## config.mk

```make
export PLATFORM = asap7
export DESIGN_NAME = uart_tx_fifo_flat
export DESIGN_NICKNAME = d
export VERILOG_FILES = /design/src/rtl/uart_tx_fifo_if.sv /design/src/rtl/uart_tx_fifo.sv /design/src/flat_wrapper.sv
export SDC_FILE = /design/constraint.sdc
export NUM_CORES = 1
export LEC_CHECK = 0
export BUFFER_PORTS_ARGS = -buffer_cell BUFx2_ASAP7_75t_R
export CAP_MARGIN = 0
export CORE_MARGIN = 2.5
export CORE_UTILIZATION = 55
export CORNER = WC
export DETAILED_ROUTE_END_ITERATION = 10
export PLACE_DENSITY = 0.74
export SYNTH_ARGS = -nofsm -noshare
export SYNTH_HDL_FRONTEND = slang
export SYNTH_SLANG_ARGS = --single-unit
```

## constraint.sdc

```tcl
# times in ps, capacitances in fF
create_clock -name clock_i -period 1230 [get_ports clock_i]
set_input_delay 246 -clock clock_i [delete_from_list [all_inputs] [get_ports clock_i]]
set_output_delay 246 -clock clock_i [all_outputs]
set_load 1 [all_outputs]
```

## src/rtl/uart_tx_fifo_if.sv

```systemverilog
// Host-side bundle for the buffered UART transmitter: write port, status and serial line.
// Defining UART_TX_FIFO_CTS_EN adds the cts_i clear-to-send input.
interface uart_tx_fifo_if #(
  parameter int unsigned CLOCK_DIVIDER_WIDTH = 16,
  parameter int unsigned DATA_WIDTH          = 8,
  parameter int unsigned FIFO_DEPTH_LOG2     = 4
);
  logic [CLOCK_DIVIDER_WIDTH-1:0] clock_divider_i;
  logic [DATA_WIDTH-1:0]          data_i;
  logic                           write_i;
  logic                           two_stop_bits_i;
  logic                           parity_bit_i;
  logic                           parity_even_i;
  logic                           full_o;
  logic                           empty_o;
  logic [FIFO_DEPTH_LOG2:0]       level_o;
  logic                           overflow_o;
  logic                           busy_o;
  logic                           serial_o;
`ifdef UART_TX_FIFO_CTS_EN
  logic                           cts_i;
`endif

  modport master (
`ifdef UART_TX_FIFO_CTS_EN
    output cts_i,
`endif
    output clock_divider_i, data_i, write_i, two_stop_bits_i, parity_bit_i, parity_even_i,
    input  full_o, empty_o, level_o, overflow_o, busy_o, serial_o
  );

  modport slave (
`ifdef UART_TX_FIFO_CTS_EN
    input  cts_i,
`endif
    input  clock_divider_i, data_i, write_i, two_stop_bits_i, parity_bit_i, parity_even_i,
    output full_o, empty_o, level_o, overflow_o, busy_o, serial_o
  );
endinterface

```

## src/rtl/uart_tx_fifo.sv

```systemverilog
// Buffered UART transmitter: character FIFO with per-character framing feeding a frame shifter.
// Optional feature: define UART_TX_FIFO_CTS_EN for a synchronised clear-to-send gate (bus.cts_i).
module uart_tx_fifo #(
  parameter int unsigned CLOCK_DIVIDER_WIDTH = 16,
  parameter int unsigned DATA_WIDTH          = 8,
  parameter int unsigned FIFO_DEPTH_LOG2     = 4
) (
  input  logic          clock_i,
  input  logic          reset_i,
  uart_tx_fifo_if.slave bus
);
  localparam int unsigned Depth   = 1 << FIFO_DEPTH_LOG2;
  localparam int unsigned EntryW  = DATA_WIDTH + 3;
  localparam int unsigned FrameW  = DATA_WIDTH + 4;
  localparam int unsigned BitCntW = 4;
  localparam logic [FIFO_DEPTH_LOG2:0] DepthLvl = (FIFO_DEPTH_LOG2 + 1)'(Depth);
  localparam logic [CLOCK_DIVIDER_WIDTH-1:0] One = CLOCK_DIVIDER_WIDTH'(1);

  typedef enum logic [1:0] {StPostReset, StIdle, StSend} state_e;

  logic [EntryW-1:0]              mem_q [Depth];
  logic [FIFO_DEPTH_LOG2-1:0]     wr_ptr_q, rd_ptr_q;
  logic [FIFO_DEPTH_LOG2:0]       level_q;
  logic                           overflow_q;
  state_e                         state_q, state_d;
  logic [CLOCK_DIVIDER_WIDTH-1:0] cnt_q, cnt_d, bit_time_q, bit_time_d, div_live;
  logic [BitCntW-1:0]             bits_q, bits_d, head_len;
  logic [FrameW-1:0]              frame_q, frame_d, head_frame;
  logic                           serial_q;
  logic                           full, empty, push, pop, start, cts_ok;
  logic [EntryW-1:0]              head;
  logic [DATA_WIDTH-1:0]          head_data;
  logic                           head_two_stop, head_par_en, head_even;

`ifdef UART_TX_FIFO_CTS_EN
  logic cts_meta_q, cts_sync_q;
  always_ff @(posedge clock_i or posedge reset_i) begin
    if (reset_i) begin
      cts_meta_q <= 1'b0;
      cts_sync_q <= 1'b0;
    end else begin
      cts_meta_q <= bus.cts_i;
      cts_sync_q <= cts_meta_q;
    end
  end
  assign cts_ok = cts_sync_q;
`else
  assign cts_ok = 1'b1;
`endif

  assign full     = (level_q == DepthLvl);
  assign empty    = (level_q == '0);
  assign push     = bus.write_i && !full;
  assign div_live = (bus.clock_divider_i == '0) ? One : bus.clock_divider_i;

  assign head          = mem_q[rd_ptr_q];
  assign head_data     = head[DATA_WIDTH-1:0];
  assign head_two_stop = head[DATA_WIDTH];
  assign head_par_en   = head[DATA_WIDTH+1];
  assign head_even     = head[DATA_WIDTH+2];

  // Frame is shifted out from bit 0; the top bits stay 1 and double as stop bits.
  always_comb begin
    head_frame = {3'b111, head_data, 1'b0};
    if (head_par_en) head_frame[DATA_WIDTH+1] = head_even ? ^head_data : ~^head_data;
    head_len = BitCntW'(DATA_WIDTH + 2) + BitCntW'(head_par_en) + BitCntW'(head_two_stop);
  end

  always_comb begin
    state_d    = state_q;
    cnt_d      = cnt_q;
    bits_d     = bits_q;
    frame_d    = frame_q;
    bit_time_d = bit_time_q;
    start      = 1'b0;
    case (state_q)
      StPostReset: begin
        if (cnt_q >= div_live - One) begin
          cnt_d = '0;
          if (bits_q == '0) state_d = StIdle;
          else              bits_d  = bits_q - 1'b1;
        end else begin
          cnt_d = cnt_q + One;
        end
      end
      StIdle: start = !empty && cts_ok;
      StSend: begin
        if (cnt_q == bit_time_q - One) begin
          cnt_d = '0;
          if (bits_q == '0) begin
            if (!empty && cts_ok) start   = 1'b1;
            else                  state_d = StIdle;
          end else begin
            bits_d  = bits_q - 1'b1;
            frame_d = {1'b1, frame_q[FrameW-1:1]};
          end
        end else begin
          cnt_d = cnt_q + One;
        end
      end
      default: state_d = StIdle;
    endcase
    if (start) begin
      state_d    = StSend;
      cnt_d      = '0;
      bits_d     = head_len - 1'b1;
      frame_d    = head_frame;
      bit_time_d = div_live;
    end
  end

  assign pop = start;

  always_ff @(posedge clock_i or posedge reset_i) begin
    if (reset_i) begin
      state_q    <= StPostReset;
      cnt_q      <= '0;
      bits_q     <= BitCntW'(DATA_WIDTH + 3);
      frame_q    <= '1;
      bit_time_q <= One;
      serial_q   <= 1'b1;
      wr_ptr_q   <= '0;
      rd_ptr_q   <= '0;
      level_q    <= '0;
      overflow_q <= 1'b0;
    end else begin
      state_q    <= state_d;
      cnt_q      <= cnt_d;
      bits_q     <= bits_d;
      frame_q    <= frame_d;
      bit_time_q <= bit_time_d;
      // Line is re-registered so a popped frame reaches the pin one clock after the pop.
      serial_q   <= (state_q == StSend) ? frame_q[0] : 1'b1;
      overflow_q <= bus.write_i && full;
      if (push) wr_ptr_q <= wr_ptr_q + 1'b1;
      if (pop)  rd_ptr_q <= rd_ptr_q + 1'b1;
      if (push && !pop)      level_q <= level_q + 1'b1;
      else if (pop && !push) level_q <= level_q - 1'b1;
    end
  end

  always_ff @(posedge clock_i) begin
    if (push) mem_q[wr_ptr_q] <= {bus.parity_even_i, bus.parity_bit_i, bus.two_stop_bits_i,
                                  bus.data_i};
  end

  assign bus.full_o     = full;
  assign bus.empty_o    = empty;
  assign bus.level_o    = level_q;
  assign bus.overflow_o = overflow_q;
  assign bus.busy_o     = (state_q != StIdle) || !empty;
  assign bus.serial_o   = serial_q;
endmodule

```

## src/flat_wrapper.sv

```systemverilog
// flat-port wrapper written by rule: the top's interface ports become plain ports
module uart_tx_fifo_flat 
#(
  parameter int unsigned CLOCK_DIVIDER_WIDTH = 16,
  parameter int unsigned DATA_WIDTH          = 8,
  parameter int unsigned FIFO_DEPTH_LOG2     = 4
)
  (clock_i, reset_i, bus_clock_divider_i, bus_data_i, bus_write_i, bus_two_stop_bits_i, bus_parity_bit_i, bus_parity_even_i, bus_full_o, bus_empty_o, bus_level_o, bus_overflow_o, bus_busy_o, bus_serial_o);
  uart_tx_fifo_if #(.CLOCK_DIVIDER_WIDTH(CLOCK_DIVIDER_WIDTH), .DATA_WIDTH(DATA_WIDTH), .FIFO_DEPTH_LOG2(FIFO_DEPTH_LOG2)) bus_i ();
  input  logic clock_i;
  input  logic reset_i;
  input wire logic [$bits(bus_i.clock_divider_i)-1:0] bus_clock_divider_i;
  input wire logic [$bits(bus_i.data_i)-1:0] bus_data_i;
  input wire logic [$bits(bus_i.write_i)-1:0] bus_write_i;
  input wire logic [$bits(bus_i.two_stop_bits_i)-1:0] bus_two_stop_bits_i;
  input wire logic [$bits(bus_i.parity_bit_i)-1:0] bus_parity_bit_i;
  input wire logic [$bits(bus_i.parity_even_i)-1:0] bus_parity_even_i;
  output wire logic [$bits(bus_i.full_o)-1:0] bus_full_o;
  output wire logic [$bits(bus_i.empty_o)-1:0] bus_empty_o;
  output wire logic [$bits(bus_i.level_o)-1:0] bus_level_o;
  output wire logic [$bits(bus_i.overflow_o)-1:0] bus_overflow_o;
  output wire logic [$bits(bus_i.busy_o)-1:0] bus_busy_o;
  output wire logic [$bits(bus_i.serial_o)-1:0] bus_serial_o;
  assign bus_i.clock_divider_i = bus_clock_divider_i;
  assign bus_i.data_i = bus_data_i;
  assign bus_i.write_i = bus_write_i;
  assign bus_i.two_stop_bits_i = bus_two_stop_bits_i;
  assign bus_i.parity_bit_i = bus_parity_bit_i;
  assign bus_i.parity_even_i = bus_parity_even_i;
  assign bus_full_o = bus_i.full_o;
  assign bus_empty_o = bus_i.empty_o;
  assign bus_level_o = bus_i.level_o;
  assign bus_overflow_o = bus_i.overflow_o;
  assign bus_busy_o = bus_i.busy_o;
  assign bus_serial_o = bus_i.serial_o;
  uart_tx_fifo #(.CLOCK_DIVIDER_WIDTH(CLOCK_DIVIDER_WIDTH), .DATA_WIDTH(DATA_WIDTH), .FIFO_DEPTH_LOG2(FIFO_DEPTH_LOG2)) u_core (.clock_i(clock_i), .reset_i(reset_i), .bus(bus_i));
endmodule
```

## asap7_excerpts/config.mk

```make
# Excerpt of asap7/config.mk
# A value set with ?= is a default, which the design's own settings replace.
export DONT_USE_CELLS          = *x1p*_ASAP7* *xp*_ASAP7*
export DONT_USE_CELLS          += SDF* ICG*
export MIN_ROUTING_LAYER       ?= M2
export MIN_CLK_ROUTING_LAYER   ?= M4
export MAX_ROUTING_LAYER       ?= M7
```

## asap7_excerpts/tech.lef

```lef
# Excerpt of asap7/lef/asap7_tech_1x_201209.lef
LAYER M2
  TYPE ROUTING ;
  DIRECTION HORIZONTAL ;
  WIDTH 0.018 ;
  PITCH 0.045 0.036 ;
END M2
LAYER M3
  TYPE ROUTING ;
  DIRECTION VERTICAL ;
  PITCH 0.036 ;
  WIDTH 0.018 ;
END M3
LAYER M4
  TYPE ROUTING ;
  DIRECTION HORIZONTAL ;
  PITCH 0.048 ;
  WIDTH 0.024 ;
END M4
LAYER M5
  TYPE ROUTING ;
  DIRECTION VERTICAL ;
  PITCH 0.048 ;
  WIDTH 0.024 ;
END M5
LAYER M6
  TYPE ROUTING ;
  DIRECTION HORIZONTAL ;
  PITCH 0.064 ;
  WIDTH 0.032 ;
END M6
LAYER M7
  TYPE ROUTING ;
  DIRECTION VERTICAL ;
  PITCH 0.064 ;
  WIDTH 0.032 ;
  TYPE ROUTING ;
  DIRECTION VERTICAL ;
END M7
# Excerpt of asap7/lef/asap7sc7p5t_28_R_1x_220121a.lef
SITE asap7sc7p5t
  CLASS CORE ;
  SIZE 0.054 BY 0.270 ;
END asap7sc7p5t
```

## asap7_excerpts/setRC.tcl

```tcl
# Excerpt of asap7/setRC.tcl
# Resistance in kohm and capacitance in fF, per um of wire. Final timing uses extracted values instead.
set_layer_rc -layer M2 -resistance 4.62311E-02 -capacitance 1.84542E-01
set_layer_rc -layer M3 -resistance 3.63251E-02 -capacitance 1.53955E-01
set_layer_rc -layer M4 -resistance 2.03083E-02 -capacitance 1.89434E-01
set_layer_rc -layer M5 -resistance 1.93005E-02 -capacitance 1.71593E-01
set_layer_rc -layer M6 -resistance 1.18619E-02 -capacitance 1.76146E-01
set_layer_rc -layer M7 -resistance 1.25311E-02 -capacitance 1.47030E-01
set_wire_rc -signal -resistance 3.23151E-02 -capacitance 1.73323E-01
set_wire_rc -clock -resistance 5.13971E-02 -capacitance 1.44549E-01
```

## asap7_excerpts/cells.lib

```liberty
/* An excerpt, not the whole library; the values are those that the flow read. Cells: for some kinds
   of gate, the type with the most total area after synthesis (run 1). Some cells of the worst setup
   path after synthesis (run 1) are included. Some of that path's arcs have their delay table, in
   full. All files have the units and conditions of the first. Everything else is left out. */
/* asap7/lib/NLDM/asap7sc7p5t_AO_RVT_SS_nldm_211120.lib.gz */
library (asap7sc7p5t_AO_RVT_SS_nldm_211120) {
  delay_model : table_lookup;
  capacitive_load_unit (1,ff);
  leakage_power_unit : "1pW";
  time_unit : "1ps";
  voltage_unit : "1V";
  input_threshold_pct_fall : 50;
  input_threshold_pct_rise : 50;
  nom_temperature : 100;
  nom_voltage : 0.63;
  output_threshold_pct_fall : 50;
  output_threshold_pct_rise : 50;
  slew_lower_threshold_pct_fall : 10;
  slew_lower_threshold_pct_rise : 10;
  slew_upper_threshold_pct_fall : 90;
  slew_upper_threshold_pct_rise : 90;
  operating_conditions (PVT_0P63V_100C) {
    process : 1;
    temperature : 100;
    voltage : 0.63;
  }
  cell (AO21x1_ASAP7_75t_R) {
    area : 0.08748;
    leakage_power () {
      value : 1595.57;
    }
    pin (Y) {
      direction : output;
      function : "(A1 * A2) + (B)";
      max_capacitance : 46.08;
    }
    pin (A1) {
      direction : input;
      capacitance : 0.514506;
      rise_capacitance : 0.514506;
      fall_capacitance : 0.50706;
    }
    pin (A2) {
      direction : input;
      capacitance : 0.528252;
      rise_capacitance : 0.528014;
      fall_capacitance : 0.528252;
    }
    pin (B) {
      direction : input;
      capacitance : 0.529141;
      rise_capacitance : 0.525341;
      fall_capacitance : 0.529141;
    }
  }
}
/* asap7/lib/NLDM/asap7sc7p5t_INVBUF_RVT_SS_nldm_220122.lib.gz */
library (asap7sc7p5t_INVBUF_RVT_SS_nldm_211120) {
  lu_table_template (delay_template_7x7_x1) {
    variable_1 : input_net_transition;
    variable_2 : total_output_net_capacitance;
  }
  cell (INVx1_ASAP7_75t_R) {
    area : 0.04374;
    pin (Y) {
      direction : output;
      function : "!A";
      max_capacitance : 46.08;
      timing () {
        related_pin : "A";
        timing_sense : negative_unate;
        timing_type : combinational;
        cell_fall (delay_template_7x7_x1) {
          index_1 ("5, 10, 20, 40, 80, 160, 320");
          index_2 ("0.72, 1.44, 2.88, 5.76, 11.52, 23.04, 46.08");
          values ( \
            "8.10077, 11.6397, 18.61, 32.5206, 60.4052, 116.053, 227.272", \
            "10.0385, 13.475, 20.5114, 34.4091, 62.2385, 117.783, 229.035", \
            "13.3213, 17.2632, 24.2587, 38.2193, 66.037, 121.527, 232.688", \
            "17.9629, 23.5335, 31.9242, 45.8725, 73.6283, 129.002, 240.03", \
            "24.2246, 32.2549, 44.0278, 61.344, 89.3587, 144.255, 254.776", \
            "32.7812, 43.8698, 60.0924, 84.6722, 119.795, 176.055, 286.655", \
            "43.8774, 59.4999, 82.2933, 116.631, 166.354, 236.966, 349.355" \
          );
        }
      }
    }
    pin (A) {
      direction : input;
      capacitance : 0.578766;
      rise_capacitance : 0.578766;
      fall_capacitance : 0.578112;
    }
  }
}
/* asap7/lib/NLDM/asap7sc7p5t_SEQ_RVT_SS_nldm_220123.lib */
library (asap7sc7p5t_SEQ_RVT_SS_nldm_220123) {
  cell (DFFHQNx1_ASAP7_75t_R) {
    area : 0.2916;
    leakage_power () {
      value : 3148.24;
    }
    pin (QN) {
      direction : output;
      function : "IQN";
      max_capacitance : 46.08;
    }
    pin (CLK) {
      direction : input;
      capacitance : 0.446638;
      rise_capacitance : 0.446567;
      fall_capacitance : 0.446638;
    }
    pin (D) {
      direction : input;
      capacitance : 0.524726;
      rise_capacitance : 0.524726;
      fall_capacitance : 0.518657;
    }
    ff (IQN,IQNN) {
      clocked_on : "CLK";
      next_state : "!D";
    }
  }
}
/* asap7/lib/NLDM/asap7sc7p5t_SIMPLE_RVT_SS_nldm_211120.lib.gz */
library (asap7sc7p5t_SIMPLE_RVT_SS_nldm_211120) {
  lu_table_template (delay_template_7x7_x1) {
    variable_1 : input_net_transition;
    variable_2 : total_output_net_capacitance;
  }
  cell (AND4x1_ASAP7_75t_R) {
    area : 0.10206;
    pin (Y) {
      direction : output;
      function : "(A * B * C * D)";
      max_capacitance : 46.08;
      timing () {
        related_pin : "B";
        timing_sense : positive_unate;
        timing_type : combinational;
        cell_rise (delay_template_7x7_x1) {
          index_1 ("5, 10, 20, 40, 80, 160, 320");
          index_2 ("0.72, 1.44, 2.88, 5.76, 11.52, 23.04, 46.08");
          values ( \
            "41.2075, 47.7128, 58.716, 78.2764, 115.579, 189.352, 336.595", \
            "42.3584, 48.8892, 59.8913, 79.4636, 116.759, 190.543, 337.783", \
            "44.5637, 51.158, 62.1317, 81.7258, 119.025, 192.821, 340.045", \
            "49.3543, 55.7968, 66.75, 86.3224, 123.52, 197.304, 344.544", \
            "57.5649, 64.2542, 75.4826, 95.1994, 132.571, 206.376, 353.638", \
            "70.1957, 77.0123, 88.434, 108.48, 146.364, 220.27, 367.512", \
            "89.2526, 96.5832, 108.334, 128.777, 166.628, 241.102, 388.857" \
          );
        }
      }
    }
    pin (A) {
      direction : input;
      capacitance : 0.553061;
      rise_capacitance : 0.552403;
      fall_capacitance : 0.553061;
    }
    pin (B) {
      direction : input;
      capacitance : 0.510941;
      rise_capacitance : 0.510941;
      fall_capacitance : 0.502132;
    }
    pin (C) {
      direction : input;
      capacitance : 0.507309;
      rise_capacitance : 0.507309;
      fall_capacitance : 0.496968;
    }
    pin (D) {
      direction : input;
      capacitance : 0.526481;
      rise_capacitance : 0.526481;
      fall_capacitance : 0.514802;
    }
  }
  cell (NOR2x1_ASAP7_75t_R) {
    area : 0.08748;
    leakage_power () {
      value : 1352.53;
    }
    pin (Y) {
      direction : output;
      function : "(!A * !B)";
      max_capacitance : 46.08;
    }
    pin (A) {
      direction : input;
      capacitance : 0.940205;
      rise_capacitance : 0.913092;
      fall_capacitance : 0.940205;
    }
    pin (B) {
      direction : input;
      capacitance : 0.955654;
      rise_capacitance : 0.955654;
      fall_capacitance : 0.953931;
    }
  }
}
```

# The excerpt's cells in the synthesized netlist (run 1)

Instances and area:

| library cell                  | count | total area (µm²) |
|---|---|---|
| DFFHQNx1                      | 176   | 51.322 |
| AO21x1                        | 224   | 19.596 |
| NOR2x1                        | 203   | 17.758 |
| INVx1                         | 146   | 6.386 |
| AND4x1                        | 19    | 1.939 |
| types not in the excerpt (40) | 785   | 101.273 |
| all cells                     | 1553  | 198.273 |

# Worst setup path after synthesis (run 1), arc by arc

No wires, ideal clock.

Kind: register -> register
Launch clock arrival: 0.0 ps

Arcs:

| library cell | arc       | edges        | input transition (ps) | load capacitance (fF) | arc delay (ps) | output arrival (ps) |
|---|---|---|---|---|---|---|
| DFFASRHQNx1  | CLK -> QN | rise -> rise | 0.0                   | 3.45                  | 99.6           | 99.6 |
| AND4x1       | C -> Y    | rise -> rise | 69.9                  | 3.48                  | 76.8           | 176.4 |
| BUFx2        | A -> Y    | rise -> rise | 61.3                  | 7.66                  | 63.4           | 239.8 |
| AND4x1       | B -> Y    | rise -> rise | 60.2                  | 0.86                  | 54.8           | 294.6 |
| XNOR2x2      | B -> Y    | rise -> fall | 26.1                  | 0.53                  | 54.1           | 348.6 |
| AO21x1       | B -> Y    | fall -> fall | 14.4                  | 3.49                  | 49.2           | 397.9 |
| OR4x1        | A -> Y    | fall -> fall | 41.5                  | 1.41                  | 63.7           | 461.6 |
| OA21x2       | A2 -> Y   | fall -> fall | 29.8                  | 0.51                  | 39.9           | 501.4 |
| BUFx2        | A -> Y    | fall -> fall | 14.1                  | 4.43                  | 39.7           | 541.2 |
| BUFx2        | A -> Y    | fall -> fall | 29.2                  | 4.69                  | 45.8           | 586.9 |
| BUFx2        | A -> Y    | fall -> fall | 30.5                  | 5.80                  | 49.3           | 636.2 |
| AND2x2       | A -> Y    | fall -> fall | 35.8                  | 1.40                  | 40.6           | 676.9 |
| FAx1         | CI -> CON | fall -> rise | 15.6                  | 1.51                  | 41.2           | 718.1 |
| INVx1        | A -> Y    | rise -> fall | 83.7                  | 0.93                  | 27.1           | 745.1 |
| AND4x1       | C -> Y    | fall -> fall | 28.9                  | 0.42                  | 29.2           | 774.3 |
| AO32x1       | B1 -> Y   | fall -> fall | 11.4                  | 0.77                  | 44.3           | 818.7 |
| XNOR2x2      | B -> Y    | fall -> rise | 19.4                  | 0.53                  | 43.3           | 861.9 |

Data arrival time: 861.9 ps
Data required time: 1195.6 ps
Slack: 333.7 ps

==> results.md, run 1 <==
- Hold Fails Final Rpt: 0
- HP Start: u_core.frame_q[9]
- Pleak: 2.34 µW
- Htree depth: 1
- Residual DRC count: 0
- Clock transition at path regs: 24 ps
- Sequential element share of the synthesized area: 37.9%
- Core ar.: 352 µm²
- Crit path buffers/inverters: 1
- # IOs: 40
- DR vias: 13810
- Switching share of total power: 29.4%
- Top delay family on crit path: simple AND/OR/NAND/NOR gates
- Starting Density: 56.3%
- Avg WL per Cell: 2.29 µm
- Port Buffers: 39
- Max VDD drop: 0.00113 V
- Netlist cell types: 45
- Crit-path max FO: 25
- Endpoints failing setup: 0
- CP dominant cell by count: AND4x1
- RSZ-0062 raised after global routing: no
- # hold bufs at CTS: 0
- Sequential share of power: 46.1%
- Req. time, crit path: 1353 ps
- Final nets: 1625
- Fin crit share: 75.8%
- Post-route ant nets: 0
- Hold EP: u_core.frame_q[9]
- WP data arrival: 1055 ps
- Pin count of the biggest net entering global routing: 70
- Root buffer cell: BUFx4
- Sw Pwr: 232 µW
- Worst Tran Pin Value: 254 ps
- Post-synth top flop: DFFHQNx1
- Total chip power: 790 µW
- Slew Viols, Final: 0
- Relative max-transition margin: 20.6%
- Initial DRC Count: 417
- Post-Synthesis Cells: 1553
- CTS tree: done
- Vias/cell: 7.86
- Ys Warns: 1
- Placed Instances: 1700
- Setup TNS: 0 ps
- Crit path capture type: flip-flop
- Worst-case reg-to-reg path depth: 12
- Critical path's slowest cell: AND4x1
- Clock latency on the worst-skew pair: 160 ps
- Reg-to-reg endpoint: u_core.bus.level_o[4]
- Die Ht: 24.0 µm
- Post-Synthesis Cell Area: 198 µm²
- Die W: 24.0 µm
- Total track usage: 8.06%
- Final Skew: 17.9 ps
- Fmax: 1070 MHz
- Crit-path max cell delay: 138 ps
- Drt first pass iters: 8
- Asr flop ratio synth: 26.4%
- Status: complete, no violations
- Worst path cell trace: AND4x1 > AND4x1 > XNOR2x2 > OR3x1 > OR5x1 > OA21x2 > AND2x2 > FAx1 > INVx1 > AND4x1 > AO32x1 > XNOR2x2
- #FFs+latches synth: 239
- CP Class: reg -> reg
- Post-synth top area share: 25.9%
- First-pass GRT wire length: 6240 µm
- CTS max path bufs: 3
- Sink Count: 239
- Synth Area per Inst: 0.128 µm²
- Worst R2R Setup Slack: 298 ps
- Worst setup SP type: flip-flop
- Pwr Density: 3780 nW/µm²
- CTS buffer count: 30
- Detailed Place HPWL: 2680 µm
- Fraction of layout cells with a size suffix above 1: 24.4%
- Area delta synth->final: 5.49%
- Number of global-route vias before repair: 12127
- CTS resizes: 0
- Crit path time final: 932 ps
- P_int: 556 µW
- Post-route insts no fill: 1756
- Cell taking the most area after synthesis: DFFHQNx1
- RR Startpoint: u_core.bit_time_q[2]
- Post-CTS setup buffer count: 0
- Combinational fraction of design power: 33.4%
- MaxCap Viol Count: 0
- Clock power frac: 20.6%
- Die area: 575 µm²
- Number of diodes: 0
- Worst Hold Class: reg -> reg
- Synth area leaders: DFFHQNx1, DFFASRHQNx1, AO21x1
- RD Place Congestion: 0.611
- Hold Crit Depth: 1
- Final WL: 4020 µm
- Row cnt: 69
- Overflow after GRT: 0
state kept, by name, summed over array words and instances (netlist names):
signal / count
u_core.bit_time_q: 16
u_core.bits_q: 4
u_core.bus.level_o: 5
u_core.bus.overflow_o: 1
u_core.bus.serial_o: 1
u_core.cnt_q: 16
u_core.frame_q: 10
u_core.mem_q: 176
u_core.rd_ptr_q: 4
u_core.state_q: 2
u_core.wr_ptr_q: 4
metal layers:
layer	vias to the layer above	GRT usage, %	routed length, µm
M1	5326	-	-
M2	7692	18.2	1510
M3	698	17.7	2100
M4	92	1.27	294
M5	2	1.52	108
M6	0	0	0
M7	-	0	0
layout by cell type (no fill, tap or decap), types with 48 or more instances in the layout:
master,n
OR3x1,55
OA211x2,96
INVx1,143
DFFHQNx1,176
AO21x1,224
OA21x2,48
NAND2x1,107
DFFASRHQNx1,63
TIEHIx1,63
BUFx2,72
NOR2x1,203
kinds of logic after synthesis:
family / after synthesis / synth area share [%]
compound gates: 470 / 25.9
xor+xnor: 43 / 3.49
fa+ha+maj: 2 / 0.169
buf+inv: 262 / 7.79
flops: 239 / 37.9
other cells: 1 / 0.0221
simple gates: 536 / 24.7
cells in the mapped netlist (2+ instances only):
cell type and n:
AOI221x1 6, AO211x2 12, NAND2x1 107, OR4x2 5
XNOR2x2 34, INVx1 146, AO22x1 4, OR2x2 17
AND3x1 47, AND2x2 45, AND4x1 19, AO21x1 224
NOR3x1 11, BUFx3 6, AOI211x1 12, DFFHQNx1 176
AND5x1 3, AO32x1 4, NAND3x1 6, BUFx2 102
XOR2x2 8, NOR2x1 203, OR5x1 5, OA22x2 3
AO221x1 25, OAI22x1 2, AOI21x1 9, OR4x1 12
OA211x2 96, DFFASRHQNx1 63, OR3x1 55, OAI21x1 21
OA21x2 48, BUFx6f 6
worst max path at each step:
stage                                  to                   start  slack, ps  depth (start not counted)
floorplan           u_core.bus.level_o[4]    u_core.bit_time_q[2]        334                         16
detailed placement        u_core.cnt_q[3]  bus_clock_divider_i[4]        299                         10
finish              u_core.bus.level_o[4]    u_core.bit_time_q[2]        298                         12
global placement          u_core.cnt_q[3]  bus_clock_divider_i[4]        311                         10
global route        u_core.bus.level_o[4]    u_core.bit_time_q[2]        271                         12
CTS                 u_core.bus.level_o[4]    u_core.bit_time_q[2]        301                         12
power groups by stage:
| stage | registers, µW | clock network [µW] | logic (µW) |
|---|---|---|---|
| 2_1_floorplan | 362 | 0 | 243 |
| 3_5_place_dp | 369 | 0 | 262 |
| 3_3_place_gp | 368 | 0 | 259 |
| 5_1_grt | 369 | 171 | 279 |
| 6_report | 364 | 162 | 264 |
| 4_1_cts | 364 | 164 | 263 |
stage by stage:
step / hold WS (ps) / utilization (%) / instance area (µm²) / worst slack [ps]
2_1_floorplan: 87.0 / - / 201 / 334
3_3_place_gp: 91.9 / 57.0 / 201 / 311
3_5_place_dp: 93.3 / 57.0 / 201 / 299
4_1_cts: 93.5 / 59.4 / 209 / 301
5_1_grt: 97.7 / 59.4 / 209 / 271
6_report: 94.7 / 59.4 / 209 / 298
area by class of cell:
class                      count  area [µm²]
tap                          138        4.02
inverter                     146        6.44
sequential                   239        75.2
timing repair buffer          63        4.69
multi-input combinational   1051         108
tie                           63        2.76
clock buffer                  54        8.00
fill                        1851         143
clock inverter                 2       0.452
No activity file was read; power rests on OpenSTA's default activity.
==> run 2, diff against run 1 <==
--- a/config.mk
+++ b/config.mk
@@ -11,7 +11,7 @@
 export CORE_UTILIZATION = 55
 export CORNER = WC
 export DETAILED_ROUTE_END_ITERATION = 10
-export PLACE_DENSITY = 0.74
+export PLACE_DENSITY = 0.77
 export SYNTH_ARGS = -nofsm -noshare
 export SYNTH_HDL_FRONTEND = slang
 export SYNTH_SLANG_ARGS = --single-unit
==> constraint.sdc (replaced) <==
# times in ps, capacitances in fF
create_clock -name clock_i -period 765 [get_ports clock_i]
set_input_delay 153 -clock clock_i [delete_from_list [all_inputs] [get_ports clock_i]]
set_output_delay 153 -clock clock_i [all_outputs]
set_load 1 [all_outputs]
==> results.md, run 2 (same netlist as run 1, synthesis figures left out) <==
- Post-CTS setup buffer count: 0 (unchanged)
- Slew Viols, Final: 0 (unchanged)
- Core ar.: 352 µm² (unchanged)
- Total track usage: 8.03% (-0.037 points)
- Pleak: 2.42 µW (+3.5%)
- DR vias: 13780 (-0.22%)
- Final Skew: 14.2 ps (-3.71 ps)
- Final nets: 1678 (+3.3%)
- Worst Tran Pin Value: 226 ps (-28.0 ps)
- Detailed Place HPWL: 2770 µm (+3.1%)
- Most common cell after layout, fill and taps aside: AO21x1
- Crit path capture type: flip-flop
- Worst Hold Class: in -> reg
- Status: complete, no violations
- CTS tree: done
- Root buffer cell: BUFx4
- Row cnt: 69 (unchanged)
- Most flops, register: u_core.mem_q
- Overflow after GRT: 0 (unchanged)
- Drt first pass iters: 4 (-4)
- Crit path time final: 743 ps (-189 ps)
- Worst-case reg-to-reg path depth: 12 (unchanged)
- Initial DRC Count: 418 (+0.24%)
- Setup TNS: 0 ps (unchanged)
- # IOs: 40 (unchanged)
- Die W: 24.0 µm (unchanged)
- Clock latency on the worst-skew pair: 150 ps (-10 ps)
- Crit-path max FO: 13 (-48%)
- Pwr Density: 5900 nW/µm² (+56%)
- Worst R2R Setup Slack: 22 ps (-276 ps)
- CTS resizes: 0 (unchanged)
- Largest registers: u_core.mem_q: 176 flops, u_core.bit_time_q: 16 flops, u_core.cnt_q: 16 flops
- Sink Count: 239 (unchanged)
- Port Buffers: 39 (unchanged)
- Largest register FFs: 176 (unchanged)
- Worst setup SP type: flip-flop
- CP Class: reg -> reg
- Post-route ant nets: 0 (unchanged)
- Max VDD drop: 0.00200 V (+77%)
- Fmax: 1350 MHz (+25%)
- Residual DRC count: 0 (unchanged)
- CTS buffer count: 29 (-3.3%)
- Vias/cell: 7.62 (-3.1%)
- Area delta synth->final: 7.26%
- RSZ-0062 raised after global routing: no
- Hold EP: u_core.bus.overflow_o
- Reg-to-reg endpoint: u_core.bus.level_o[4]
- Placed Instances: 1754 (+3.2%)
- Relative max-transition margin: 29.4% (+8.8 points)
- Fin crit share: 97.1% (+21 points)
- Die Ht: 24.0 µm (unchanged)
- CTS max path bufs: 3 (unchanged)
- Starting Density: 56.3% (unchanged)
- WP data arrival: 857 ps (-198 ps)
- Req. time, crit path: 879 ps (-474 ps)
- RR Startpoint: u_core.bit_time_q[2]
- Number of diodes: 0 (unchanged)
- Hold Crit Depth: 2 (+1)
- Commonest cells after routing, fill and taps aside: AO21x1, NOR2x1, DFFHQNx1
- Final WL: 3950 µm (-1.6%)
- Endpoints failing setup: 0 (unchanged)
- Worst hold slack: 33.1 ps (-61.6 ps)
- First-pass GRT wire length: 6280 µm (+0.53%)
- # hold bufs at CTS: 0 (unchanged)
- HP Start: bus_write_i
- Avg WL per Cell: 2.19 µm (-4.4%)
- Htree depth: 1 (unchanged)
- Die area: 575 µm² (unchanged)
- MaxCap Viol Count: 0 (unchanged)
- Number of global-route vias before repair: 12472 (+2.8%)
- RD Place Congestion: 0.550 (-9.9%)
- Clock transition at path regs: 25 ps (about the same)
- Post-route insts no fill: 1808 (+3.0%)
- Pin count of the biggest net entering global routing: 62 (-11%)
- Fraction of layout cells with a size suffix above 1: 26.8% (+2.4 points)
- Hold Fails Final Rpt: 0 (unchanged)
==> run 2: cell types whose count changed in the layout (fill, tap and decap cells not counted), sizes merged <==
| cell | previous run | this run |
|---|---|---|
| CKINVDC | 1 | 0 |
| INV | 147 | 149 |
| BUF | 117 | 168 |
==> run 2: metal layers <==
metal,GRT usage [%],vias up,routed length [µm]
M6,0,0,0
M2,18.1,7615,1470
M4,1.03,70,316
M1,-,5432,-
M3,17.7,661,2060
M5,1.60,2,102
M7,0,-,0
==> run 2: critical path, stage by stage (launching register included) <==
cell and delay, ps:
DFFASRHQNx1 91, AND4x2 95, AND4x1 69, XNOR2x2 60, OR3x1 41, OR5x1 70
OA21x2 49, AND2x4 34, FAx1 44, INVx1 30, AND4x1 32, AO32x1 46
XNOR2x2 45
==> run 2: worst max-delay path by stage <==
stage / depth (start not counted) / from / endpoint
4_1_cts: 12 / u_core.bit_time_q[2] / u_core.bus.level_o[4]
6_report: 12 / u_core.bit_time_q[2] / u_core.bus.level_o[4]
3_5_place_dp: 11 / bus_clock_divider_i[7] / u_core.bits_q[3]
5_1_grt: 12 / u_core.bit_time_q[2] / u_core.bus.level_o[4]
2_1_floorplan: 16 / u_core.bit_time_q[6] / u_core.bus.level_o[4]
3_3_place_gp: 11 / bus_clock_divider_i[7] / u_core.bits_q[3]
==> run 2: area by class of cell <==
cell class / instances / area, µm²
Clock buffer: 51 / 7.52
Clock inverter: 3 / 0.190
Fill cell: 1827 / 139
Inverter: 146 / 6.44
Multi-Input combinational cell: 1051 / 108
Sequential cell: 239 / 75.2
Tap cell: 138 / 4.02
Tie cell: 63 / 2.76
Timing Repair Buffer: 117 / 8.88
==> run 2: metrics by stage <==
stage          utilization (%)  power, µW  instance area, µm²  worst slack [ps]
6_report                  60.4       1260                 213              21.9
3_5_place_dp              58.2       1020                 205             -8.68
3_3_place_gp              58.2       1010                 205             -1.28
2_1_floorplan                -        971                 202             -52.0
5_1_grt                   60.4       1300                 213              6.09
4_1_cts                   60.4       1260                 213              25.5
==> run 2: power by group <==
group          switching [µW]  internal [µW]  leakage [µW]
clock network             103            142         0.138
logic                     172            252          1.61
registers                95.4            489         0.675
==> run 3, diff against run 2 <==
--- a/config.mk
+++ b/config.mk
@@ -5,13 +5,14 @@
 export SDC_FILE = /design/constraint.sdc
 export NUM_CORES = 1
 export LEC_CHECK = 0
+export ABC_AREA = 1
 export BUFFER_PORTS_ARGS = -buffer_cell BUFx2_ASAP7_75t_R
 export CAP_MARGIN = 0
 export CORE_MARGIN = 2.5
-export CORE_UTILIZATION = 55
+export CORE_UTILIZATION = 57
 export CORNER = WC
 export DETAILED_ROUTE_END_ITERATION = 10
-export PLACE_DENSITY = 0.77
+export PLACE_DENSITY = 0.79
 export SYNTH_ARGS = -nofsm -noshare
 export SYNTH_HDL_FRONTEND = slang
 export SYNTH_SLANG_ARGS = --single-unit
==> results.md, run 3 <==
- Vias/cell: 7.18 (-5.8%)
- CP dominant cell by count: NOR2x1
- P_int: 973 µW (+10%)
- M3 usage: 17.4% (-0.29 points)
- M4 WL post-DR: 342 µm (+8.2%)
- Residual DRC count: 0 (unchanged)
- Slew Viols, Final: 0 (unchanged)
- Pin count of the biggest net entering global routing: 48 (-23%)
- Adder-cell share of the synthesized area: 0.367% (+0.20 points)
- M2 usage: 18.9% (+0.75 points)
- Fraction of layout cells with a size suffix above 1: 23.3% (-3.5 points)
- Critical path's slowest cell: DFFASRHQNx1
- MaxCap Viol Count: 0 (unchanged)
- Grt peak-use layer: M2
- Port Buffers: 39 (unchanged)
- DR vias: 13356 (-3.1%)
- Asr flop ratio synth: 26.4% (unchanged)
- Xor/xnor cell area share of the yosys netlist: 4.46% (+0.97 points)
- Fin util: 62.6% (+2.2 points)
- Largest register FFs: 176 (unchanged)
- CP Class: reg -> reg
- Area delta synth->final: 7.65%
- Root buffer cell: BUFx4
- Crit path buffers/inverters: 2 (+1)
- Fin crit share: 96.6% (-0.57 points)
- First-pass GRT wire length: 6100 µm (-2.7%)
- Sequential share of power: 40.4% (-6.2 points)
- Worst Hold Class: in -> reg
- Final Skew: 17.3 ps (+3.09 ps)
- Die area: 560 µm² (-2.7%)
- CTS tree: done
- Post-route insts no fill: 1860 (+2.9%)
- Worst Tran Pin Value: 262 ps (+36.1 ps)
- Post-synth top area share: 25.9% (about the same)
- M4 global-route usage: 1.33% (+0.30 points)
- #FFs+latches synth: 239 (unchanged)
- Most common cell after layout, fill and taps aside: INVx1
- Most frequent cell after synthesis: INVx1
- # hold bufs at CTS: 0 (unchanged)
- Largest family of logic cells by synthesized area: compound AO/OA/AOI/OAI gates
- Final WL: 3840 µm (-2.8%)
- Sequential element share of the synthesized area: 37.9% (about the same)
- Endpoints failing setup: 0 (unchanged)
- Largest registers: u_core.mem_q: 176 flops, u_core.bit_time_q: 16 flops, u_core.cnt_q: 16 flops
- Simple-Gate Fraction of Synth Area: 24.3% (-0.36 points)
- Commonest cells after routing, fill and taps aside: INVx1, NOR2x1, AO21x1
- Overflow after GRT: 0 (unchanged)
- Relative max-transition margin: 18.1% (-11 points)
- Compound-Gate Fraction of Synth Area: 24.6% (-1.3 points)
- Die Ht: 23.7 µm (-1.4%)
- Netlist cell types: 39 (-13%)
- Initial DRC Count: 240 (-43%)
- Crit-path max cell delay: 112 ps (+17 ps)
- Number of diodes: 0 (unchanged)
- Avg WL per Cell: 2.07 µm (-5.5%)
- Max VDD drop: 0.00190 V (-5.2%)
- Top delay family on crit path: simple AND/OR/NAND/NOR gates
- Sink Count: 239 (unchanged)
- Post-route ant nets: 0 (unchanged)
- Req. time, crit path: 886 ps (+7 ps)
- Pwr Density: 6860 nW/µm² (+16%)
- Ys Warns: 1 (unchanged)
- Final nets: 1739 (+3.6%)
- CTS max path bufs: 3 (unchanged)
- Filler instances: 1814 (-0.71%)
- RR Startpoint: u_core.bit_time_q[2]
- Total chip power: 1470 µW (+17%)
- RD Place Congestion: 0.584 (+6.1%)
- RSZ-0062 raised after global routing: no
- Core ar.: 341 µm² (-3.1%)
- Post-Synthesis Cells: 1598 (+2.9%)
- Htree depth: 1 (unchanged)
- Cell taking the most area after synthesis: DFFHQNx1
- Worst path cell trace: NAND2x2 > NOR2x2 > BUFx2 > NAND2x1 > XOR2x2 > NOR2x1 > OAI21x1 > NOR2x1 > NAND2x1 > NOR2x1 > AOI21x1 > NAND2x2 > INVx2 > FAx1 > OR2x2 > AOI211x1 > OAI21x1 > XOR2x2
- Row cnt: 68 (-1.4%)
- Fmax: 1350 MHz (+0.59%)
- Placed Instances: 1805 (+2.9%)
- Most flops, register: u_core.mem_q
- Worst setup SP type: flip-flop
- M3 WL post-DR: 1940 µm (-6.0%)
- HP Start: bus_write_i
- Setup TNS: 0 ps (unchanged)
- Clock latency on the worst-skew pair: 158 ps (+8 ps)
- Post-Synthesis Cell Area: 198 µm² (about the same)
- Number of global-route vias before repair: 12335 (-1.1%)
- Post-synth top flop: DFFHQNx1
- Combinational fraction of design power: 44.0% (+10 points)
- Total track usage: 8.13% (+0.11 points)
- Status: complete, no violations
- Clock power frac: 15.6% (-3.9 points)
- Clock transition at path regs: 23 ps (-3 ps)
- Die W: 23.7 µm (-1.4%)
- Crit path capture type: flip-flop
- CTS buffer count: 30 (+3.4%)
- Synth Area per Inst: 0.124 µm² (-2.7%)
- Starting Density: 58.2% (+1.9 points)
- Pleak: 2.34 µW (-3.2%)
- Critical Path Source: u_core.bit_time_q[2]
- Sw Pwr: 491 µW (+32%)
- Crit path time final: 739 ps (-4.39 ps)
- Switching share of total power: 33.5% (+4.0 points)
- Hold Fails Final Rpt: 0 (unchanged)
- WP data arrival: 860 ps (+3 ps)
- Detailed Place HPWL: 2650 µm (-4.0%)
- # IOs: 40 (unchanged)
- Crit-path max FO: 4 (-9)
- Synth area leaders: DFFHQNx1, DFFASRHQNx1, NOR2x1
- Commonest cells post-synth: INVx1, NOR2x1, AO21x1, DFFHQNx1, NAND2x1
- Drt first pass iters: 4 (unchanged)
- M2 Wirelength: 1460 µm (-0.48%)
run 3: cell families after synthesis:
family,count (synthesis)
adders and majority gates,5
AOI/OAI and AO/OA,471
buffers and inverters,314
DFF,239
and+or+nand+nor,513
other,1
xor gates and xnor gates,55
run 3: area by class of cell:
type,count,area [µm²],area share (%)
Inverter,226,9.97,4.67
Multi-Input combinational cell,1044,107,50.0
Tie cell,63,2.76,1.29
Sequential cell,239,75.2,35.2
Timing Repair Buffer,104,7.95,3.72
Clock buffer,47,6.65,3.11
Clock inverter,1,0.350,0.164
Tap cell,136,3.97,1.86
run 3: what timing repair did:
item                       CTS  global route
setup endpoints to repair    0             2
setup buffers                0             7
gates resized for setup      0             3
run 3: layer usage:
layer,vias to the layer above,share of wire (%)
M7,-,0
M6,0,0
M5,0,2.5
M4,80,8.9
M3,651,50
M2,7343,38
M1,5282,-
run 3: metrics by stage:
step                      hold slack [ps]  cell area (µm²)  setup slack [ps]
after global routing                 15.7              214              1.21
after CTS                            20.5              213              13.6
after global placement               84.1              206              26.2
final                                25.2              214              26.3
after detailed placement             84.7              206              19.6
after floorplan                      82.0              201             -30.4
run 3: worst reg2reg max path: stages, from the launching register on:
cell and delay (ps):
DFFASRHQNx1 112, NAND2x2 39, NOR2x2 36, BUFx2 46, NAND2x1 19, XOR2x2 43, NOR2x1 32, OAI21x1 27
NOR2x1 22, NAND2x1 17, NOR2x1 29, AOI21x1 36, NAND2x2 40, INVx2 20, FAx1 52, OR2x2 53
AOI211x1 17, OAI21x1 28, XOR2x2 36
run 3: worst paths after layout:
check                           cells past startpoint  slack [ps]                     to
max in group asynchronous                           3         509   u_core.bit_time_q[0]
worst max-delay path                               18          26  u_core.bus.level_o[4]
worst max register to register                     18          26  u_core.bus.level_o[4]
worst min-delay path                                2          25  u_core.bus.overflow_o
min in group asynchronous                           2          60  u_core.bus.overflow_o
worst min register to register                      1          85      u_core.frame_q[2]
run 3: power by group through the flow:
stage | Combinational [µW] | Sequential (µW) | Clock, µW
after floorplan | 570 | 593 | 0
after global placement | 629 | 600 | 0
after detailed placement | 637 | 601 | 0
after CTS | 641 | 592 | 230
after global routing | 677 | 599 | 240
final | 646 | 592 | 228
